===== src/rtl/timer_pkg.sv =====
// Shared types, limits and helpers for the HH:MM:SS lap timer.
// Time is kept as six BCD digits; hours are validated against a runtime limit.
package timer_pkg;

  typedef logic [3:0] bcd_t;

  typedef struct packed {
    bcd_t h1;
    bcd_t h0;
    bcd_t m1;
    bcd_t m0;
    bcd_t s1;
    bcd_t s0;
  } time_t;

  localparam int   SEC_MAX    = 59;
  localparam int   MIN_MAX    = 59;
  localparam bcd_t LAMP_DIGIT = 4'd8;
  localparam bcd_t DIG_MAX    = 4'd9;
  localparam bcd_t S1_MAX     = bcd_t'(SEC_MAX / 10);
  localparam bcd_t M1_MAX     = bcd_t'(MIN_MAX / 10);

  function automatic logic bcd_valid(input time_t t, input int hr_max);
    int hours;
    hours = int'(t.h1) * 10 + int'(t.h0);
    return (t.h1 <= DIG_MAX) && (t.h0 <= DIG_MAX) &&
           (t.m1 <= M1_MAX)  && (t.m0 <= DIG_MAX) &&
           (t.s1 <= S1_MAX)  && (t.s0 <= DIG_MAX) &&
           (hours <= hr_max);
  endfunction

  function automatic int prescaler_width(input int tick_div);
    return (tick_div <= 2) ? 1 : $clog2(tick_div);
  endfunction

endpackage


===== src/rtl/seg_decoder.sv =====
// BCD digit to 7-segment pattern, active-high, bit order {g,f,e,d,c,b,a}.
// Non-decimal codes blank the digit.
module seg_decoder (
  input  logic [3:0] digit_i,
  output logic [6:0] seg_o
);

  always_comb begin
    case (digit_i)
      4'd0:    seg_o = 7'h3F;
      4'd1:    seg_o = 7'h06;
      4'd2:    seg_o = 7'h5B;
      4'd3:    seg_o = 7'h4F;
      4'd4:    seg_o = 7'h66;
      4'd5:    seg_o = 7'h6D;
      4'd6:    seg_o = 7'h7D;
      4'd7:    seg_o = 7'h07;
      4'd8:    seg_o = 7'h7F;
      4'd9:    seg_o = 7'h6F;
      default: seg_o = 7'h00;
    endcase
  end

endmodule


===== src/rtl/stopwatch_lap_timer_tick_gen.sv =====
// One-second prescaler: counts 0..TICK_DIV-1 while enabled, holds otherwise.
// tick_o is combinational in the cycle the count sits at its last value.
module stopwatch_lap_timer_tick_gen
  import timer_pkg::*;
#(
  parameter int TICK_DIV = 50_000_000
) (
  input  logic clock_i,
  input  logic reset_i,
  input  logic en_i,
  input  logic clr_i,
  output logic tick_o
);

  localparam int         W    = prescaler_width(TICK_DIV);
  localparam logic [W-1:0] LAST = W'(TICK_DIV - 1);

  logic [W-1:0] cnt_q, cnt_d;

  assign tick_o = en_i && (cnt_q == LAST);

  always_comb begin
    cnt_d = cnt_q;
    if (clr_i) begin
      cnt_d = '0;
    end else if (en_i) begin
      cnt_d = (cnt_q == LAST) ? '0 : cnt_q + 1'b1;
    end
  end

  always_ff @(posedge clock_i) begin
    if (reset_i) begin
      cnt_q <= '0;
    end else begin
      cnt_q <= cnt_d;
    end
  end

endmodule


===== src/rtl/stopwatch_lap_timer.sv =====
// HH:MM:SS up/down timer with preset load, countdown expiry, lap freeze and lamp test.
// Drives six 7-segment digits; display mux is combinational on registered state.
module stopwatch_lap_timer
  import timer_pkg::*;
#(
  parameter int TICK_DIV = 50_000_000,
  parameter int HR_MAX   = 99
) (
  input  logic        clock_i,
  input  logic        reset_i,
  input  logic        run_i,
  input  logic        mode_down_i,
  input  logic        clear_i,
  input  logic        load_i,
  input  logic [23:0] preset_i,
  input  logic        lap_i,
  input  logic        lamp_test_i,
  output logic [6:0]  seg5_o,
  output logic [6:0]  seg4_o,
  output logic [6:0]  seg3_o,
  output logic [6:0]  seg2_o,
  output logic [6:0]  seg1_o,
  output logic [6:0]  seg0_o,
  output logic        expired_o,
  output logic        wrap_o,
  output logic        load_err_o
);

  localparam bcd_t  HR_H1    = bcd_t'(HR_MAX / 10);
  localparam bcd_t  HR_H0    = bcd_t'(HR_MAX % 10);
  localparam time_t TIME_MAX = {HR_H1, HR_H0, M1_MAX, DIG_MAX, S1_MAX, DIG_MAX};

  time_t time_q, time_d;
  time_t lap_q, lap_d;
  logic  frozen_q, frozen_d;
  logic  expired_q, expired_d;
  logic  wrap_q, wrap_d;
  logic  load_err_q, load_err_d;

  time_t preset_w;
  time_t disp_w;
  logic  load_ok_w;
  logic  tick_w;

  assign preset_w  = preset_i;
  assign load_ok_w = bcd_valid(preset_w, HR_MAX);

  function automatic time_t time_inc(input time_t t);
    time_t r;
    r = t;
    if (r.s0 != DIG_MAX) r.s0 = r.s0 + 4'd1;
    else begin
      r.s0 = '0;
      if (r.s1 != S1_MAX) r.s1 = r.s1 + 4'd1;
      else begin
        r.s1 = '0;
        if (r.m0 != DIG_MAX) r.m0 = r.m0 + 4'd1;
        else begin
          r.m0 = '0;
          if (r.m1 != M1_MAX) r.m1 = r.m1 + 4'd1;
          else begin
            r.m1 = '0;
            if (r.h1 == HR_H1 && r.h0 == HR_H0) begin
              r.h1 = '0;
              r.h0 = '0;
            end else if (r.h0 == DIG_MAX) begin
              r.h0 = '0;
              r.h1 = r.h1 + 4'd1;
            end else begin
              r.h0 = r.h0 + 4'd1;
            end
          end
        end
      end
    end
    return r;
  endfunction

  // Borrow out of 00:00:00 never reaches the hours branch; that case is caught by the caller.
  function automatic time_t time_dec(input time_t t);
    time_t r;
    r = t;
    if (r.s0 != 4'd0) r.s0 = r.s0 - 4'd1;
    else begin
      r.s0 = DIG_MAX;
      if (r.s1 != 4'd0) r.s1 = r.s1 - 4'd1;
      else begin
        r.s1 = S1_MAX;
        if (r.m0 != 4'd0) r.m0 = r.m0 - 4'd1;
        else begin
          r.m0 = DIG_MAX;
          if (r.m1 != 4'd0) r.m1 = r.m1 - 4'd1;
          else begin
            r.m1 = M1_MAX;
            if (r.h0 != 4'd0) r.h0 = r.h0 - 4'd1;
            else if (r.h1 != 4'd0) begin
              r.h0 = DIG_MAX;
              r.h1 = r.h1 - 4'd1;
            end else begin
              r.h1 = HR_H1;
              r.h0 = HR_H0;
            end
          end
        end
      end
    end
    return r;
  endfunction

  // A rejected load freezes the prescaler too, so nothing moves in that cycle.
  stopwatch_lap_timer_tick_gen #(
    .TICK_DIV (TICK_DIV)
  ) u_tick_gen (
    .clock_i (clock_i),
    .reset_i (reset_i),
    .en_i    (run_i && !expired_q && !load_i),
    .clr_i   (clear_i || (load_i && load_ok_w)),
    .tick_o  (tick_w)
  );

  always_comb begin
    time_d     = time_q;
    lap_d      = lap_q;
    frozen_d   = frozen_q;
    expired_d  = expired_q;
    wrap_d     = 1'b0;
    load_err_d = 1'b0;

    if (clear_i) begin
      time_d    = '0;
      expired_d = 1'b0;
    end else if (load_i) begin
      if (load_ok_w) begin
        time_d    = preset_w;
        expired_d = 1'b0;
      end else begin
        load_err_d = 1'b1;
      end
    end else if (tick_w) begin
      if (mode_down_i) begin
        time_d = (time_q == '0) ? time_q : time_dec(time_q);
        if (time_d == '0) expired_d = 1'b1;
      end else begin
        time_d = time_inc(time_q);
        wrap_d = (time_q == TIME_MAX);
      end
    end

    // Lap captures the value this edge commits, not the stale one.
    if (clear_i) begin
      frozen_d = 1'b0;
    end else if (lap_i) begin
      if (!frozen_q) begin
        lap_d    = time_d;
        frozen_d = 1'b1;
      end else begin
        frozen_d = 1'b0;
      end
    end
  end

  always_ff @(posedge clock_i) begin
    if (reset_i) begin
      time_q     <= '0;
      lap_q      <= '0;
      frozen_q   <= 1'b0;
      expired_q  <= 1'b0;
      wrap_q     <= 1'b0;
      load_err_q <= 1'b0;
    end else begin
      time_q     <= time_d;
      lap_q      <= lap_d;
      frozen_q   <= frozen_d;
      expired_q  <= expired_d;
      wrap_q     <= wrap_d;
      load_err_q <= load_err_d;
    end
  end

  always_comb begin
    if (lamp_test_i)   disp_w = {6{LAMP_DIGIT}};
    else if (frozen_q) disp_w = lap_q;
    else               disp_w = time_q;
  end

  logic [6:0] seg_w [6];

  for (genvar gi = 0; gi < 6; gi++) begin : g_digit
    seg_decoder u_dec (
      .digit_i (disp_w[gi*4 +: 4]),
      .seg_o   (seg_w[gi])
    );
  end

  assign seg0_o     = seg_w[0];
  assign seg1_o     = seg_w[1];
  assign seg2_o     = seg_w[2];
  assign seg3_o     = seg_w[3];
  assign seg4_o     = seg_w[4];
  assign seg5_o     = seg_w[5];
  assign expired_o  = expired_q;
  assign wrap_o     = wrap_q;
  assign load_err_o = load_err_q;

endmodule


===== config.mk =====
export PLATFORM = asap7
export DESIGN_NAME = stopwatch_lap_timer
export DESIGN_NICKNAME = d
export VERILOG_FILES = /design/src/rtl/timer_pkg.sv /design/src/rtl/seg_decoder.sv /design/src/rtl/stopwatch_lap_timer_tick_gen.sv /design/src/rtl/stopwatch_lap_timer.sv
export SDC_FILE = /design/constraint.sdc
export NUM_CORES = 1
export LEC_CHECK = 0
export ABC_CLOCK_PERIOD_IN_PS = 740
export BUFFER_PORTS_ARGS = -buffer_cell BUFx3_ASAP7_75t_R
export CAP_MARGIN = 30
export CORE_MARGIN = 0.5
export CORE_UTILIZATION = 40
export CORNER = BC
export CTS_CLUSTER_SIZE = 14
export DETAILED_ROUTE_END_ITERATION = 12
export GPL_TIMING_DRIVEN = 0
export PLACE_DENSITY = 0.58
export REMOVE_ABC_BUFFERS = 1
export SYNTH_ARGS = -nofsm -noshare
export SYNTH_HDL_FRONTEND = slang
export SYNTH_HIERARCHICAL = 1
export SYNTH_MINIMUM_KEEP_SIZE = 0
export SYNTH_SLANG_ARGS = --single-unit

===== constraint.sdc =====
# times in ps, capacitances in fF
create_clock -name clock_i -period 740 [get_ports clock_i]
set_input_delay 74 -clock clock_i [delete_from_list [all_inputs] [get_ports clock_i]]
set_output_delay 74 -clock clock_i [all_outputs]
set_load 1 [all_outputs]

# After elaboration in Yosys (flattened, before gate mapping)
# Memory sizes are Yosys's and may differ from the RTL's.
# Index checks and enable logic that the tools add are counted.
# Widths: inputs -> output; s select.
totals:
  reg_bits: 78
  rom_bits: 672
  in_bits: 32
  n_memories: 6
classes:
  addsub: 14
  mul: 1
  magnitude_cmp: 7
  n_eq_ne: 9
  n_mux: 46
  bitwise: 4
  n_reduce_logical: 31
memory_table:
  columns: ["name", "words", "width", "rd", "rd_ports_with_merged_regs", "wr", "line_no", "text"]
  rows:
  - ["(name not given)", 16, 7, 1, 0, 0, "seg_decoder.sv:9", "case (digit_i)"]
  - ["(name not given)", 16, 7, 1, 0, 0, "seg_decoder.sv:9", null]
  - ["(name not given)", 16, 7, 1, 0, 0, "seg_decoder.sv:9", null]
  - ["(name not given)", 16, 7, 1, 0, 0, "seg_decoder.sv:9", null]
  - ["(name not given)", 16, 7, 1, 0, 0, "seg_decoder.sv:9", null]
  - ["(name not given)", 16, 7, 1, 0, 0, "seg_decoder.sv:9", null]
op_table:
  columns: ["op", "count"]
  rows:
  - ["$mux 24", 8]
  - ["$mux 20", 6]
  - ["$mux 4", 16]
  - ["$logic_not 24->1", 2]
  - ["$mux 16", 2]
  - ["$mux 8", 4]
  - ["$add 26x1->26 const B", 1]
  - ["$eq 26x26->1 const B", 1]
  - ["$mux 26", 1]
  - ["$add 4x1->4 const B", 6]
  - ["$eq 24x24->1 const B", 1]
  - ["$mux 12", 2]
  - ["$reduce_bool 4->1", 6]
  - ["$sub 4x1->4 const B", 6]
  - ["$le 4x4->1 const B", 4]
  - ["$logic_and 1x1->1", 11]
  - ["$add 8x4->9", 1]
  - ["$le 9x7->1 const B", 1]
  - ["$eq 4x4->1 const B", 2]
  - ["$le 4x3->1 const B", 2]
  - ["$ne 4x3->1 const B", 2]
  - ["$ne 4x4->1 const B", 2]
  - ["$mul 4x3->7 const B", 1]
  - ["$mux 1", 7]
  - ["10 further kinds", 17]

# Logic depth before layout (Yosys ltp)
# Gate-level depths: netlist of the first run.
depth:
  depth_word: 17
  ltp_mapped: 15
  mapped_depth_nobuf: 13

# Cells and area by module
# Netlist of the first run, hierarchy kept.
modules_own_cells:
  columns: ["module", "instances", "cells_each", "area_each_um2", "seq_area_each_um2"]
  rows:
  - ["stopwatch_lap_timer", 1, 629, 71.457, 15.163]
  - ["stopwatch_lap_timer_tick_gen", 1, 133, 18.648, 7.582]
  - ["seg_decoder at g_digit[3].u_dec ...", 3, 24, 2.216, 0.000]
  - ["seg_decoder at g_digit[0].u_dec ...", 2, 25, 2.464, 0.000]
  - ["seg_decoder at g_digit[1].u_dec", 1, 25, 2.377, 0.000]

# Least setup slack after synthesis of the first run
# Ideal clock, no wire load.
synth_timing:
  path_kind: "input to register"
  from: "input load_i"
  to: "register expired_q (netlist: expired_o)"
  setup_ps: 15.3
  arrival_ps: 380.1
  required_ps: 724.7
  path_slack_ps: 344.6
  cell_stages: 14
  path_buffers: 2
  cell_sequence: "INVx1 > BUFx2 > AND3x1 > INVx1 > OR4x2 > OR3x1 > NOR2x1 > BUFx3 > AND5x1 > AND5x1 > AND4x1 > AND4x1 > AND4x1 > AO32x2"
synth_between:
  elab_chain_cells: 5
  word_cells_on_any_way: 9
  classes_between: "eq/ne (1); mux (1); reduce/logical (7)"
synth_rtl:
  columns: ["item", "line_no", "text"]
  rows:
  - ["from (decl)", "stopwatch_lap_timer.sv:14", "input logic load_i,"]
  - ["$logic_not 1->1", "stopwatch_lap_timer.sv:116", ".en_i (run_i && !expired_q && !load_i),"]
  - ["$logic_and 1x1->1", "stopwatch_lap_timer.sv:116", null]
  - ["$logic_and 1x1->1", "stopwatch_lap_timer_tick_gen.sv:20", "assign tick_o = en_i && (cnt_q == LAST);"]
  - ["net tick_w", "stopwatch_lap_timer.sv:43", "logic tick_w;"]
  - ["$reduce_bool 2->1 (no source line)", null, null]
  - ["$reduce_and 4->1 (no source line)", null, null]
  - ["to (signal assigned)", "stopwatch_lap_timer.sv:174", "expired_q <= expired_d;"]
  - ["to (decl)", "stopwatch_lap_timer.sv:36", "logic expired_q, expired_d;"]
# The timed path passes the listed nets, and every way through them passes these cells.
# A chain may end at the register's enable or synchronous reset.

# Final worst setup path of the first run
layout_timing:
  from: "input load_i"
  to: "register lap_q[11] (netlist bit)"
layout_between:
  elab_chain_cells: 6
layout_rtl:
  columns: ["item", "line_no", "text"]
  rows:
  - ["$logic_not 1->1", "stopwatch_lap_timer.sv:116", null]
  - ["$logic_and 1x1->1", "stopwatch_lap_timer.sv:116", null]
  - ["$logic_and 1x1->1", "stopwatch_lap_timer_tick_gen.sv:20", null]
  - ["net tick_w", "stopwatch_lap_timer.sv:43", null]
  - ["$mux 24", "stopwatch_lap_timer.sv:139", "end else if (tick_w) begin"]
  - ["$mux 24", "stopwatch_lap_timer.sv:132", "end else if (load_i) begin"]
  - ["$mux 24", "stopwatch_lap_timer.sv:129", "if (clear_i) begin"]
  - ["to (signal assigned)", "stopwatch_lap_timer.sv:172", "lap_q <= lap_d;"]
  - ["to (decl)", "stopwatch_lap_timer.sv:34", "time_t lap_q, lap_d;"]
# The timed path passes the listed nets, and every way through them passes these cells.

==> implementation parameters, run 1 <==
Parameter                              Value

Status
  Status ... finished clean

Drt
  Violation count after the first detailed-routing iteration ... between 150 and 200
  WL/cell ... around 2.5 µm
  M3 WL post-DR ... ~1300 µm
  DRT antenna net count ... 0
  Post-route DRC violation count ... 0
  Routed Wire Length ... ~2600 µm
  Vias ... 8557
  Length of the first detailed-routing pass in iterations ... 4
  Average via count per standard cell ... between 8 and 9
  M4 routed wirelength ... about 210 µm
  Sum of routed wire segments on M2 ... 1081 µm

Finish
  Fill count ... approximately 1400
  Area of the multi-input gates ... 71.24 µm²
  Fraction of layout cells with a size suffix above 1 ... between 30% and 40%
  Post-layout nets ... between 900 and 1000
  Final Core Density ... 43.10%
  FF/Latch Area ... approximately 23 µm²
  Area added between synthesis and finish ... 5.815%
  ANT cells ... 0

Synth
  Simple-gate area share of the yosys netlist ... between 30 and 40%
  Cell type contributing the most total cell area after synthesis ... DFFHQNx1_ASAP7_75t_R
  Synth warnings ... 39
  Post-synthesis compound-gate area fraction ... approximately 27%
  Unique masters post-synth ... between 40 and 50
  Most common cell in the synthesized netlist ... NAND2x1_ASAP7_75t_R
  Number of storage elements in the synthesis netlist ... between 70 and 80
  Share of synthesized area occupied by flip-flops and latches ... ~22%
  Yosys top cell area share ... between 20 and 25%
  Top cells by area, synth ... DFFHQNx1_ASAP7_75t_R 22%, NAND2x1_ASAP7_75t_R 8.1%, AO21x1_ASAP7_75t_R 6.6%
  Xor and xnor area share after synthesis ... 3.727%
  Synthesized area per cell ... around 0.11 µm²
  Largest family of logic cells by synthesized area ... simple AND/OR/NAND/NOR gates
  Synthesized cell area ... roughly 100 µm²
  Synthesized netlist cell count ... 909
  Share of flip-flops with an asynchronous set or reset after synthesis ... 0%
  Most instantiated flip-flop cell in the synthesis netlist ... DFFHQNx1_ASAP7_75t_R
  Fraction of the mapped netlist area in adder cells ... 0%
  Top cell types by occurrence after synthesis ... 96 x NAND2x1_ASAP7_75t_R, 78 x AO21x1_ASAP7_75t_R, 78 x DFFHQNx1_ASAP7_75t_R

Global route
  M3 Track Usage GR ... a little over a fifth
  GRT busiest layer ... M2
  Total track usage ... roughly a tenth
  Wire length of the first global-routing pass ... between 4000 and 5000 µm
  Remaining global-route overflow ... 0
  Largest net degree at the start of global routing ... 39
  M2 track demand over resource in global routing ... a little over a quarter
  Number of global-route vias before repair ... 7632
  GRT M4 Usage ... under 10%

Worst hold path
  Hold Crit Class ... flip-flop to flip-flop

Critical path
  Worst Setup Start Kind ... input pin
  Series of cell instances along the critical path ... BUFx3 -> INVx1 -> AND3x1 -> INVx1 -> OR4x2 -> OR3x1 -> NOR2x1 -> INVx1 -> OR4x1 -> OR4x1 -> AO31x2 -> AO32x1 -> AND3x1 -> AOI211x1
  Kind of end point of the critical path ... flip-flop
  Max Fanout on Critical Path ... 38
  Critical path start-end classification ... input pin to flip-flop
  Peak per-stage delay on the critical path ... between 80 and 90 ps
  Cell with the most instances on the worst path ... INVx1_ASAP7_75t_R
  Crit path DAT ... about 610 ps
  Required time reported for the critical path endpoint ... 778 ps
  Highest-delay cell along the critical path ... INVx1_ASAP7_75t_R

Pwr
  Leakage power total ... roughly 76 nW
  Net switching power ... around 0.14 mW
  Largest voltage drop on the vdd net ... about 0.0014 V
  Clock network fraction of total power ... 31.2%
  Cell internal power dissipation ... between 0.2 and 0.3 mW
  Combinational fraction of design power ... 28.8%
  Flop pwr share ... roughly 40%
  Switching portion of total power ... between 30% and 40%
  PD cells ... approximately 3800 nW/µm²

STA
  Crit share post-route ... 77.08%
  Achievable frequency ... 1753 MHz
  Rel. slew slack ... 41.59%
  Final-layout setup total negative slack ... 0 ps
  Setup repair after global routing missed its margin ... false
  Measured slew at the worst slew-check pin ... around 190 ps
  Worst clock skew ... 4.697 ps
  Min Clock Period, post-route ... about 570 ps
  Final max-slew violation count ... 0
  Final Hold Viols ... 0
  Number of failing setup endpoints in the final timing report ... 0

Placement
  IO buf count ... 76
  Placer congestion estimate ... ~0.61
  DP Wirelength ... 1851 µm

Clocking
  Number of buffers inserted by post-CTS setup repair ... 0
  CTS resizes ... 0
  Clk sink count ... 78
  Number of buffers inserted for hold repair after clock tree synthesis ... 0
  CTS tree ... built
  Clock latency of the later-clocked register in the worst-skew pair ... between 50 and 60 ps
  Clock-pin slew of the registers on the worst-case setup and hold paths ... approximately 23 ps
  TritonCTS Buffers ... 9
  CTS max path bufs ... 2
  H-Tree Level Count ... 3
  CTS Root Cell ... BUFx4_ASAP7_75t_R

Die
  Overall die width ... roughly 17 µm
  Area of the placeable core ... ~260 µm²
  Die ar. ... between 200 and 300 µm²
  Floorplan row count ... 59
  Starting density of the core ... ~40%
  Floorplan die height ... 17.13 µm
  IO Count ... slightly below 80

Job
  Max Cap Violations ... 0
==> worst paths after layout <==
check             cells past startpoint       from        end  slack, ps
hold / removal                        1  lap_q[11]  lap_q[11]         40
setup / recovery                     14     load_i  lap_q[11]        170
setup reg to reg                     12  expired_o  lap_q[11]        292
hold reg to reg                       1  lap_q[11]  lap_q[11]         40
==> power groups by stage <==
stage / combinational [mW] / clock, mW / sequential, mW
2_1_floorplan: 0.0887 / 0 / 0.174
3_3_place_gp: 0.121 / 0 / 0.175
3_5_place_dp: 0.121 / 0 / 0.175
4_1_cts: 0.121 / 0.133 / 0.169
5_1_grt: 0.126 / 0.138 / 0.169
6_report: 0.121 / 0.132 / 0.169
==> through the flow <==
| stage | total power [mW] | area [µm²] | instances | setup WS, ps | hold WS [ps] |
|---|---|---|---|---|---|
| 6_report | 0.4221 | 110.1 | 1045 | 169.6 | 40.14 |
| 5_1_grt | 0.4333 | 110.1 | 1045 | 157.6 | 40.17 |
| 4_1_cts | 0.4232 | 110.1 | 1045 | 178.7 | 40.19 |
| 3_5_place_dp | 0.2960 | 107.6 | 1029 | 129.0 | 39.27 |
| 3_3_place_gp | 0.2959 | 107.3 | 1028 | 128.6 | 39.56 |
| 2_1_floorplan | 0.2629 | 97.23 | 834 | 264.2 | 37.97 |
==> layout make-up <==
type                       instances  area share, %
timing repair buffer              77          6.250
sequential                        78          20.66
tap                              118          3.125
multi-input combinational        684          64.70
clock inverter                     5         0.8739
clock buffer                      11          1.443
inverter                          72          2.953
==> cells by family (layout without fill, tap and decap cells) <==
logic type,count (synthesis),count (layout)
simple gates,406,406
buf+inv,147,165
xor+xnor,24,24
compound gates,254,254
flops,78,78
==> cell usage in the layout (no fill, tap or decap), types with 6 or more instances in the layout <==
master and n:
AO21x1_ASAP7_75t_R 78, XOR2x2_ASAP7_75t_R 9, AO31x2_ASAP7_75t_R 6, AO32x1_ASAP7_75t_R 9, BUFx4_ASAP7_75t_R 9, AND5x1_ASAP7_75t_R 19
OR3x1_ASAP7_75t_R 56, XNOR2x2_ASAP7_75t_R 13, OR4x2_ASAP7_75t_R 7, BUFx3_ASAP7_75t_R 76, OR2x6_ASAP7_75t_R 6, AND3x2_ASAP7_75t_R 9
OAI21x1_ASAP7_75t_R 18, AND4x1_ASAP7_75t_R 19, OR4x1_ASAP7_75t_R 33, OA21x2_ASAP7_75t_R 43, OR5x1_ASAP7_75t_R 14, AND2x2_ASAP7_75t_R 47
OR2x2_ASAP7_75t_R 17, INVx2_ASAP7_75t_R 7, NAND2x1_ASAP7_75t_R 96, INVx1_ASAP7_75t_R 65, AOI211x1_ASAP7_75t_R 6, OA211x2_ASAP7_75t_R 50
AND3x1_ASAP7_75t_R 35, DFFHQNx1_ASAP7_75t_R 78, NOR2x1_ASAP7_75t_R 34, AO22x1_ASAP7_75t_R 6, AOI21x1_ASAP7_75t_R 19
==> metal layers <==
layer | share of wire (%) | up-vias
M2 | 41 | 4692
M3 | 49 | 491
M6 | 0 | 0
M7 | 0 | -
M5 | 1.6 | 0
M1 | - | 3315
M4 | 8.1 | 59
==> flip-flops by register name, summed over array words and instances (netlist names) <==
register / count
expired_o: 1
frozen_q: 1
lap_q: 24
load_err_o: 1
time_q: 24
u_tick_gen/cnt_q: 26
wrap_o: 1
==> worst max-delay path, delay by kind of cell <==
kind | cells | cell delay (ps)
AOI/OAI and AO/OA | 3 | 51
buffers and inverters | 4 | 183
and+or+nand+nor | 7 | 273
No activity file was read; power rests on OpenSTA's default activity.
==> run 2: changes to the inputs <==
--- a/config.mk
+++ b/config.mk
@@ -5,7 +5,7 @@
 export SDC_FILE = /design/constraint.sdc
 export NUM_CORES = 1
 export LEC_CHECK = 0
-export ABC_CLOCK_PERIOD_IN_PS = 740
+export ABC_CLOCK_PERIOD_IN_PS = 470
 export BUFFER_PORTS_ARGS = -buffer_cell BUFx3_ASAP7_75t_R
 export CAP_MARGIN = 30
 export CORE_MARGIN = 0.5
@@ -14,7 +14,7 @@
 export CTS_CLUSTER_SIZE = 14
 export DETAILED_ROUTE_END_ITERATION = 12
 export GPL_TIMING_DRIVEN = 0
-export PLACE_DENSITY = 0.58
+export PLACE_DENSITY = 0.61
 export REMOVE_ABC_BUFFERS = 1
 export SYNTH_ARGS = -nofsm -noshare
 export SYNTH_HDL_FRONTEND = slang
==> constraint.sdc (replaced) <==
# times in ps, capacitances in fF
create_clock -name clock_i -period 470 [get_ports clock_i]
set_input_delay 47 -clock clock_i [delete_from_list [all_inputs] [get_ports clock_i]]
set_output_delay 47 -clock clock_i [all_outputs]
set_load 1 [all_outputs]
==> run 2 against run 1 <==
  * Global-route usage hardly changed
  * Clock power up 73%
  * Count of clock-buffer cells in the layout stayed put
  * Critical path depth is the same
  * Clock skew rose by 0.23 ps
  * First-iteration DRC count up 58%
  * Cell area increased by 0.34%
  * Non-clock buffer count is the same
==> implementation parameters, run 2 (same netlist as run 1, synthesis figures left out) <==
Parameter                              Value

STA
  Final Hold Viols ... 0 (unchanged)
  Rel. slew slack ... 52.40% (+11 points)
  Final-layout worst hold slack ... 12.86 ps (-27.28 ps)
  Number of failing setup endpoints in the final timing report ... 0 (unchanged)
  Setup repair after global routing missed its margin ... false
  Measured slew at the worst slew-check pin ... 152.3 ps (-34.59 ps)
  Final worst setup slack ... 20.19 ps (-149.4 ps)
  Min Clock Period, post-route ... between 400 and 500 ps
  Achievable frequency ... roughly 2200 MHz
  Worst clock skew ... 4.924 ps (+0.2275 ps)
  Crit share post-route ... 95.70%
  Final max-slew violation count ... 0 (unchanged)
  Final-layout setup total negative slack ... 0 ps (unchanged)

Drt
  Length of the first detailed-routing pass in iterations ... 6 (+2)
  WL/cell ... 2.458 µm (-2.0%)
  Highest metal layer with signal wires ... M5
  Routed Wire Length ... 2569 µm (-2.0%)
  M3 WL post-DR ... 1247 µm (-3.0%)
  DRT antenna net count ... 0 (unchanged)
  M4 routed wirelength ... 215 µm (+0.94%)
  Post-route DRC violation count ... 0 (unchanged)
  Average via count per standard cell ... 8.227 (+0.47%)
  Vias ... 8597 (+0.47%)
  Violation count after the first detailed-routing iteration ... 259 (+58%)
  Sum of routed wire segments on M2 ... 1050 µm (-2.9%)

Clocking
  CTS Root Cell ... BUFx4_ASAP7_75t_R
  CTS tree ... built
  TritonCTS Buffers ... 9 (unchanged)
  Clock-pin slew of the registers on the worst-case setup and hold paths ... 22 ps (about the same)
  Clk sink count ... 78 (unchanged)
  CTS max path bufs ... 2 (unchanged)
  H-Tree Level Count ... 3 (unchanged)
  Clock latency of the later-clocked register in the worst-skew pair ... 53 ps (about the same)

Finish
  Fraction of layout cells with a size suffix above 1 ... 35.38% (+0.22 points)
  FF/Latch Area ... 22.74 µm² (unchanged)
  Area added between synthesis and finish ... 6.179%
  Final Cell Area ... 110.5 µm² (+0.34%)
  ANT cells ... 0 (unchanged)
  Highest-count cells in the layout ignoring fill and taps ... 96 x NAND2x1_ASAP7_75t_R, 78 x AO21x1_ASAP7_75t_R, 78 x DFFHQNx1_ASAP7_75t_R, 76 x BUFx3_ASAP7_75t_R, 64 x INVx1_ASAP7_75t_R
  Register ranked first by flip-flop count ... u_tick_gen/cnt_q
  Commonest non-fill, non-tap cell in the layout ... NAND2x1_ASAP7_75t_R
  Area of the multi-input gates ... 71.30 µm² (about the same)
  Fill count ... 1393 (+0.80%)
  Max reg flops ... 26 (unchanged)
  Registers with the most flip-flops ... u_tick_gen/cnt_q (26), lap_q (24), time_q (24)
  Final Core Density ... 43.25% (+0.15 points)
  Post-layout nets ... 954 (unchanged)

Worst hold path
  Hold Crit Class ... input pin to flip-flop
  Start point of the worst min-delay path ... lap_i
  Number of stages on the worst hold path ... 3 (+2)

Job
  Max Cap Violations ... 0 (unchanged)

Critical path
  Origin of the critical flop-to-flop path ... expired_o
  Depth of the worst register-to-register path ... 12 (unchanged)
  Critical path start-end classification ... input pin to flip-flop
  Startpoint of the worst setup timing path ... load_i
  Required time reported for the critical path endpoint ... 508 ps (-270 ps)
  Worst Setup Start Kind ... input pin
  Kind of end point of the critical path ... flip-flop
  Max Fanout on Critical Path ... 38 (unchanged)
  Crit path DAT ... 488 ps (-120 ps)

Pwr
  PD cells ... 6200 nW/µm² (+62%)
  Largest voltage drop on the vdd net ... 0.002138 V (+58%)
  Leakage power total ... 76.59 nW (+0.55%)

Global route
  Number of global-route vias before repair ... 7609 (-0.30%)
  Total track usage ... 10.40% (-0.046 points)
  Remaining global-route overflow ... 0 (unchanged)
  Largest net degree at the start of global routing ... 39 (unchanged)
  Wire length of the first global-routing pass ... 3970 µm (-0.77%)

Die
  Die ar. ... 293.4 µm² (unchanged)
  Floorplan row count ... 59 (unchanged)
  Area of the placeable core ... 255.5 µm² (unchanged)
  Overall die width ... 17.13 µm (unchanged)
  IO Count ... 77 (unchanged)
  Starting density of the core ... 40.73% (unchanged)
  Floorplan die height ... 17.13 µm (unchanged)

Status
  Status ... finished clean

Placement
  IO buf count ... 76 (unchanged)
  Placement-stage cell area ... 107.6 µm² (about the same)
  Setup slack after placement ... -111.2 ps (-240.2 ps)
  Placer congestion estimate ... 0.6098 (-0.16%)
  DP Wirelength ... 1830 µm (-1.2%)
-- run 2: cell types whose count changed in the layout (fill, tap and decap cells not counted) --
cell / previous run / this run
INVx1_ASAP7_75t_R: 65 / 64
CKINVDCx5p33_ASAP7_75t_R: 1 / 2
BUFx12f_ASAP7_75t_R: 0 / 1
CKINVDCx6p67_ASAP7_75t_R: 1 / 0
INVx8_ASAP7_75t_R: 0 / 1
BUFx24_ASAP7_75t_R: 1 / 2
NOR2x2_ASAP7_75t_R: 0 / 1
BUFx12_ASAP7_75t_R: 2 / 0
NOR2x1_ASAP7_75t_R: 34 / 33
INVx5_ASAP7_75t_R: 1 / 0
INVx6_ASAP7_75t_R: 1 / 2
-- run 2: cell type report --
type	count	share of cell area, %
multi-input combinational	684	64.53
sequential	78	20.59
timing repair buffer	77	6.255
tap	118	3.114
inverter	72	2.969
clock buffer	11	1.623
clock inverter	5	0.9237
-- run 2: timing repair --
action                     in CTS  in global routing
setup endpoints to repair      25                  1
hold buffers                    0                  0
setup buffers                   0                  0
gates resized for setup         2                  1
cloned                          0                  0
-- run 2: worst paths after layout --
| check | endpoint | slack, ps |
|---|---|---|
| worst max-delay path | lap_q[11] | 20 |
| worst min-delay path | frozen_q | 13 |
| worst max register to register | lap_q[11] | 66 |
| worst min register to register | lap_q[11] | 40 |
-- run 2: critical path, cell delays in order --
cell and delay [ps]:
BUFx3_ASAP7_75t_R 30, INVx3_ASAP7_75t_R 43, AND3x1_ASAP7_75t_R 27, INVx1_ASAP7_75t_R 14, OR4x2_ASAP7_75t_R 56, OR3x1_ASAP7_75t_R 36
NOR2x2_ASAP7_75t_R 39, INVx1_ASAP7_75t_R 41, OR4x1_ASAP7_75t_R 31, OR4x1_ASAP7_75t_R 29, AO31x2_ASAP7_75t_R 16, AO32x1_ASAP7_75t_R 25
AND3x1_ASAP7_75t_R 15, AOI211x1_ASAP7_75t_R 11
-- run 2: report_power, final --
part           internal (mW)  leakage (nW)  switching (mW)
Sequential             0.256          12.8         0.00972
Clock                  0.113          2.11           0.115
Combinational         0.0961          61.7          0.0949
-- run 2: per-stage QoR --
stage | cells | power (mW)
after floorplan | 834 | 0.4139
after global routing | 1045 | 0.7028
after detailed placement | 1029 | 0.4660
final | 1045 | 0.6851
after CTS | 1045 | 0.6874
after global placement | 1028 | 0.4657
-- run 2: per-layer routing --
layer  up-vias  global-route usage, %
M1        3314                      -
M2        4688                  26.00
M3         527                  20.54
M4          68                  1.878
M5           0                  2.076
M6           0                      0
M7           -                      0
==> run 3: changes to the inputs <==
--- a/config.mk
+++ b/config.mk
@@ -5,7 +5,7 @@
 export SDC_FILE = /design/constraint.sdc
 export NUM_CORES = 1
 export LEC_CHECK = 0
-export ABC_CLOCK_PERIOD_IN_PS = 470
+export ABC_CLOCK_PERIOD_IN_PS = 450
 export BUFFER_PORTS_ARGS = -buffer_cell BUFx3_ASAP7_75t_R
 export CAP_MARGIN = 30
 export CORE_MARGIN = 0.5
@@ -14,7 +14,7 @@
 export CTS_CLUSTER_SIZE = 14
 export DETAILED_ROUTE_END_ITERATION = 12
 export GPL_TIMING_DRIVEN = 0
-export PLACE_DENSITY = 0.61
+export PLACE_DENSITY = 0.58
 export REMOVE_ABC_BUFFERS = 1
 export SYNTH_ARGS = -nofsm -noshare
 export SYNTH_HDL_FRONTEND = slang
==> constraint.sdc (replaced) <==
# times in ps, capacitances in fF
create_clock -name clock_i -period 450 [get_ports clock_i]
set_input_delay 45 -clock clock_i [delete_from_list [all_inputs] [get_ports clock_i]]
set_output_delay 45 -clock clock_i [all_outputs]
set_load 1 [all_outputs]
==> run 3 against run 2 <==
  * Global-route usage barely moved
  * Clock power shrank 5%
  * Critical path depth is 1 lower
  * Flip-flop and latch count unchanged
  * Critical endpoint is now expired_o
  * Total power up 1.4%
==> implementation parameters, run 3 (same netlist as run 1, synthesis figures left out) <==
Parameter                              Value

Worst hold path
  Endpoint, Worst Hold ... frozen_q
  Start point of the worst min-delay path ... lap_i
  Hold Crit Class ... input pin to flip-flop
  Number of stages on the worst hold path ... 3 (unchanged)

Clocking
  Number of buffers inserted for hold repair after clock tree synthesis ... 0 (unchanged)
  CTS max path bufs ... 2 (unchanged)
  Number of buffers inserted by post-CTS setup repair ... 0 (unchanged)
  H-Tree Level Count ... 3 (unchanged)
  CTS Root Cell ... BUFx4_ASAP7_75t_R
  TritonCTS Buffers ... 9 (unchanged)
  Clock latency of the later-clocked register in the worst-skew pair ... 51 ps (about the same)
  Clock-pin slew of the registers on the worst-case setup and hold paths ... 20 ps (about the same)
  Clk sink count ... 78 (unchanged)
  CTS tree ... built

Finish
  Registers with the most flip-flops ... u_tick_gen/cnt_q (26), lap_q (24), time_q (24)
  Area added between synthesis and finish ... 5.928%
  Commonest non-fill, non-tap cell in the layout ... NAND2x1_ASAP7_75t_R
  Highest-count cells in the layout ignoring fill and taps ... 96 x NAND2x1_ASAP7_75t_R, 78 x AO21x1_ASAP7_75t_R, 78 x DFFHQNx1_ASAP7_75t_R, 76 x BUFx3_ASAP7_75t_R, 63 x INVx1_ASAP7_75t_R
  Post-layout nets ... 954 (unchanged)
  Final Cell Area ... 110.2 µm² (-0.24%)
  Fraction of layout cells with a size suffix above 1 ... 35.49% (+0.11 points)
  Final Core Density ... 43.14% (-0.10 points)
  ANT cells ... 0 (unchanged)
  Max reg flops ... 26 (unchanged)
  Register ranked first by flip-flop count ... u_tick_gen/cnt_q

Global route
  Remaining global-route overflow ... 0 (unchanged)
  Number of global-route vias before repair ... 7633 (+0.32%)
  Total track usage ... 10.44% (+0.046 points)
  Wire length of the first global-routing pass ... 4002 µm (+0.81%)
  Largest net degree at the start of global routing ... 39 (unchanged)

Critical path
  R2R Path End ... expired_o
  Crit path DAT ... 476 ps (-12 ps)
  Required time reported for the critical path endpoint ... 493 ps (-16 ps)
  Register-to-Register Setup Slack ... 57 ps (-9 ps)
  Kind of end point of the critical path ... flip-flop
  Origin of the critical flop-to-flop path ... expired_o
  Depth of the worst register-to-register path ... 11 (-1)
  Max Fanout on Critical Path ... 38 (unchanged)
  Worst Setup Start Kind ... input pin
  Critical path start-end classification ... input pin to flip-flop

Job
  Max Cap Violations ... 0 (unchanged)

Die
  Overall die width ... 17.13 µm (unchanged)
  Starting density of the core ... 40.73% (unchanged)
  Floorplan row count ... 59 (unchanged)
  IO Count ... 77 (unchanged)
  Area of the placeable core ... 255.5 µm² (unchanged)
  Die ar. ... 293.4 µm² (unchanged)
  Floorplan die height ... 17.13 µm (unchanged)

Placement
  Placer congestion estimate ... 0.6108 (+0.16%)
  Placement-stage cell area ... 107.6 µm² (about the same)
  IO buf count ... 76 (unchanged)
  DP Wirelength ... 1851 µm (+1.2%)

STA
  Rel. slew slack ... 53.35% (+0.95 points)
  Crit share post-route ... 96.30%
  Achievable frequency ... between 2000 and 2500 MHz
  Final max-slew violation count ... 0 (unchanged)
  Worst clock skew ... 4.591 ps (-0.3337 ps)
  Setup repair after global routing missed its margin ... false
  Measured slew at the worst slew-check pin ... 149.3 ps (-3.035 ps)
  Min Clock Period, post-route ... between 400 and 500 ps
  Number of failing setup endpoints in the final timing report ... 0 (unchanged)
  Final-layout setup total negative slack ... 0 ps (unchanged)
  Final Hold Viols ... 0 (unchanged)

Pwr
  Leakage power total ... 76.27 nW (-0.41%)
  Largest voltage drop on the vdd net ... 0.002227 V (+4.2%)
  PD cells ... 6301 nW/µm² (+1.6%)

Drt
  Routed Wire Length ... 2623 µm (+2.1%)
  Post-route DRC violation count ... 0 (unchanged)
  Length of the first detailed-routing pass in iterations ... 4 (-2)
  WL/cell ... 2.510 µm (+2.1%)
  Vias ... 8554 (-0.50%)
  Average via count per standard cell ... 8.186 (-0.50%)
  DRT antenna net count ... 0 (unchanged)
  Violation count after the first detailed-routing iteration ... 150 (-42%)

Status
  Status ... finished clean
-- run 3: worst max path at each step --
stage	startpoint	end	slack, ps	depth (start not counted)
6_report	load_i	expired_o	17	13
5_1_grt	frozen_q	seg2_o[0]	4	8
4_1_cts	load_i	lap_q[11]	8	14
3_5_place_dp	load_i	lap_q[11]	-132	14
3_3_place_gp	load_i	lap_q[11]	-132	14
2_1_floorplan	load_i	lap_q[11]	3	13
-- run 3: timing repair --
action	4_1_cts	5_1_grt
resized for setup	3	2
cloned	0	0
pin swaps	0	0
setup endpoints to repair	39	1
hold endpoints to repair	0	0
-- run 3: per-layer routing --
| metal | GRT usage, % | wire [µm] | vias to the layer above |
|---|---|---|---|
| M3 | 20.91 | 1278 | 475 |
| M2 | 26.07 | 1095 | 4701 |
| M7 | 0 | 0 | - |
| M4 | 1.930 | 200 | 61 |
| M1 | - | - | 3315 |
| M6 | 0 | 0 | 0 |
| M5 | 1.710 | 48 | 2 |
-- run 3: worst max-delay path, cell delays in order --
cell and delay (ps):
BUFx3_ASAP7_75t_R 32, INVx4_ASAP7_75t_R 37, AND3x1_ASAP7_75t_R 26, INVx1_ASAP7_75t_R 14
OR4x2_ASAP7_75t_R 56, OR3x1_ASAP7_75t_R 36, NOR2x2_ASAP7_75t_R 39, AND5x1_ASAP7_75t_R 38
AND5x1_ASAP7_75t_R 31, AND4x1_ASAP7_75t_R 23, AND4x1_ASAP7_75t_R 24, AND4x1_ASAP7_75t_R 25
AO32x2_ASAP7_75t_R 21
-- run 3: area by class of cell --
class | count | area [µm²]
multi-input cells | 684 | 71.30
clock inverters | 5 | 0.9623
repair buffers | 77 | 6.882
well taps | 118 | 3.441
fillers | 1385 | 145.3
clock buffers | 11 | 1.589
flip-flops and latches | 78 | 22.74
inverters | 72 | 3.310
-- run 3: metrics by stage --
stage	setup WS [ps]	hold slack, ps	power (mW)	cells
detailed placement	-132.0	39.27	0.4868	1029
global placement	-132.4	39.56	0.4866	1028
global route	4.279	11.17	0.7124	1045
CTS	7.602	11.70	0.6959	1045
floorplan	3.245	37.97	0.4323	834
finish	16.65	13.21	0.6945	1045
-- run 3: report_power, final --
part	switching, mW	internal [mW]	leakage (nW)
registers	0.0102	0.267	12.8
logic	0.0991	0.100	61.7
clock network	0.115	0.102	1.81
total	0.224	0.470	76.3
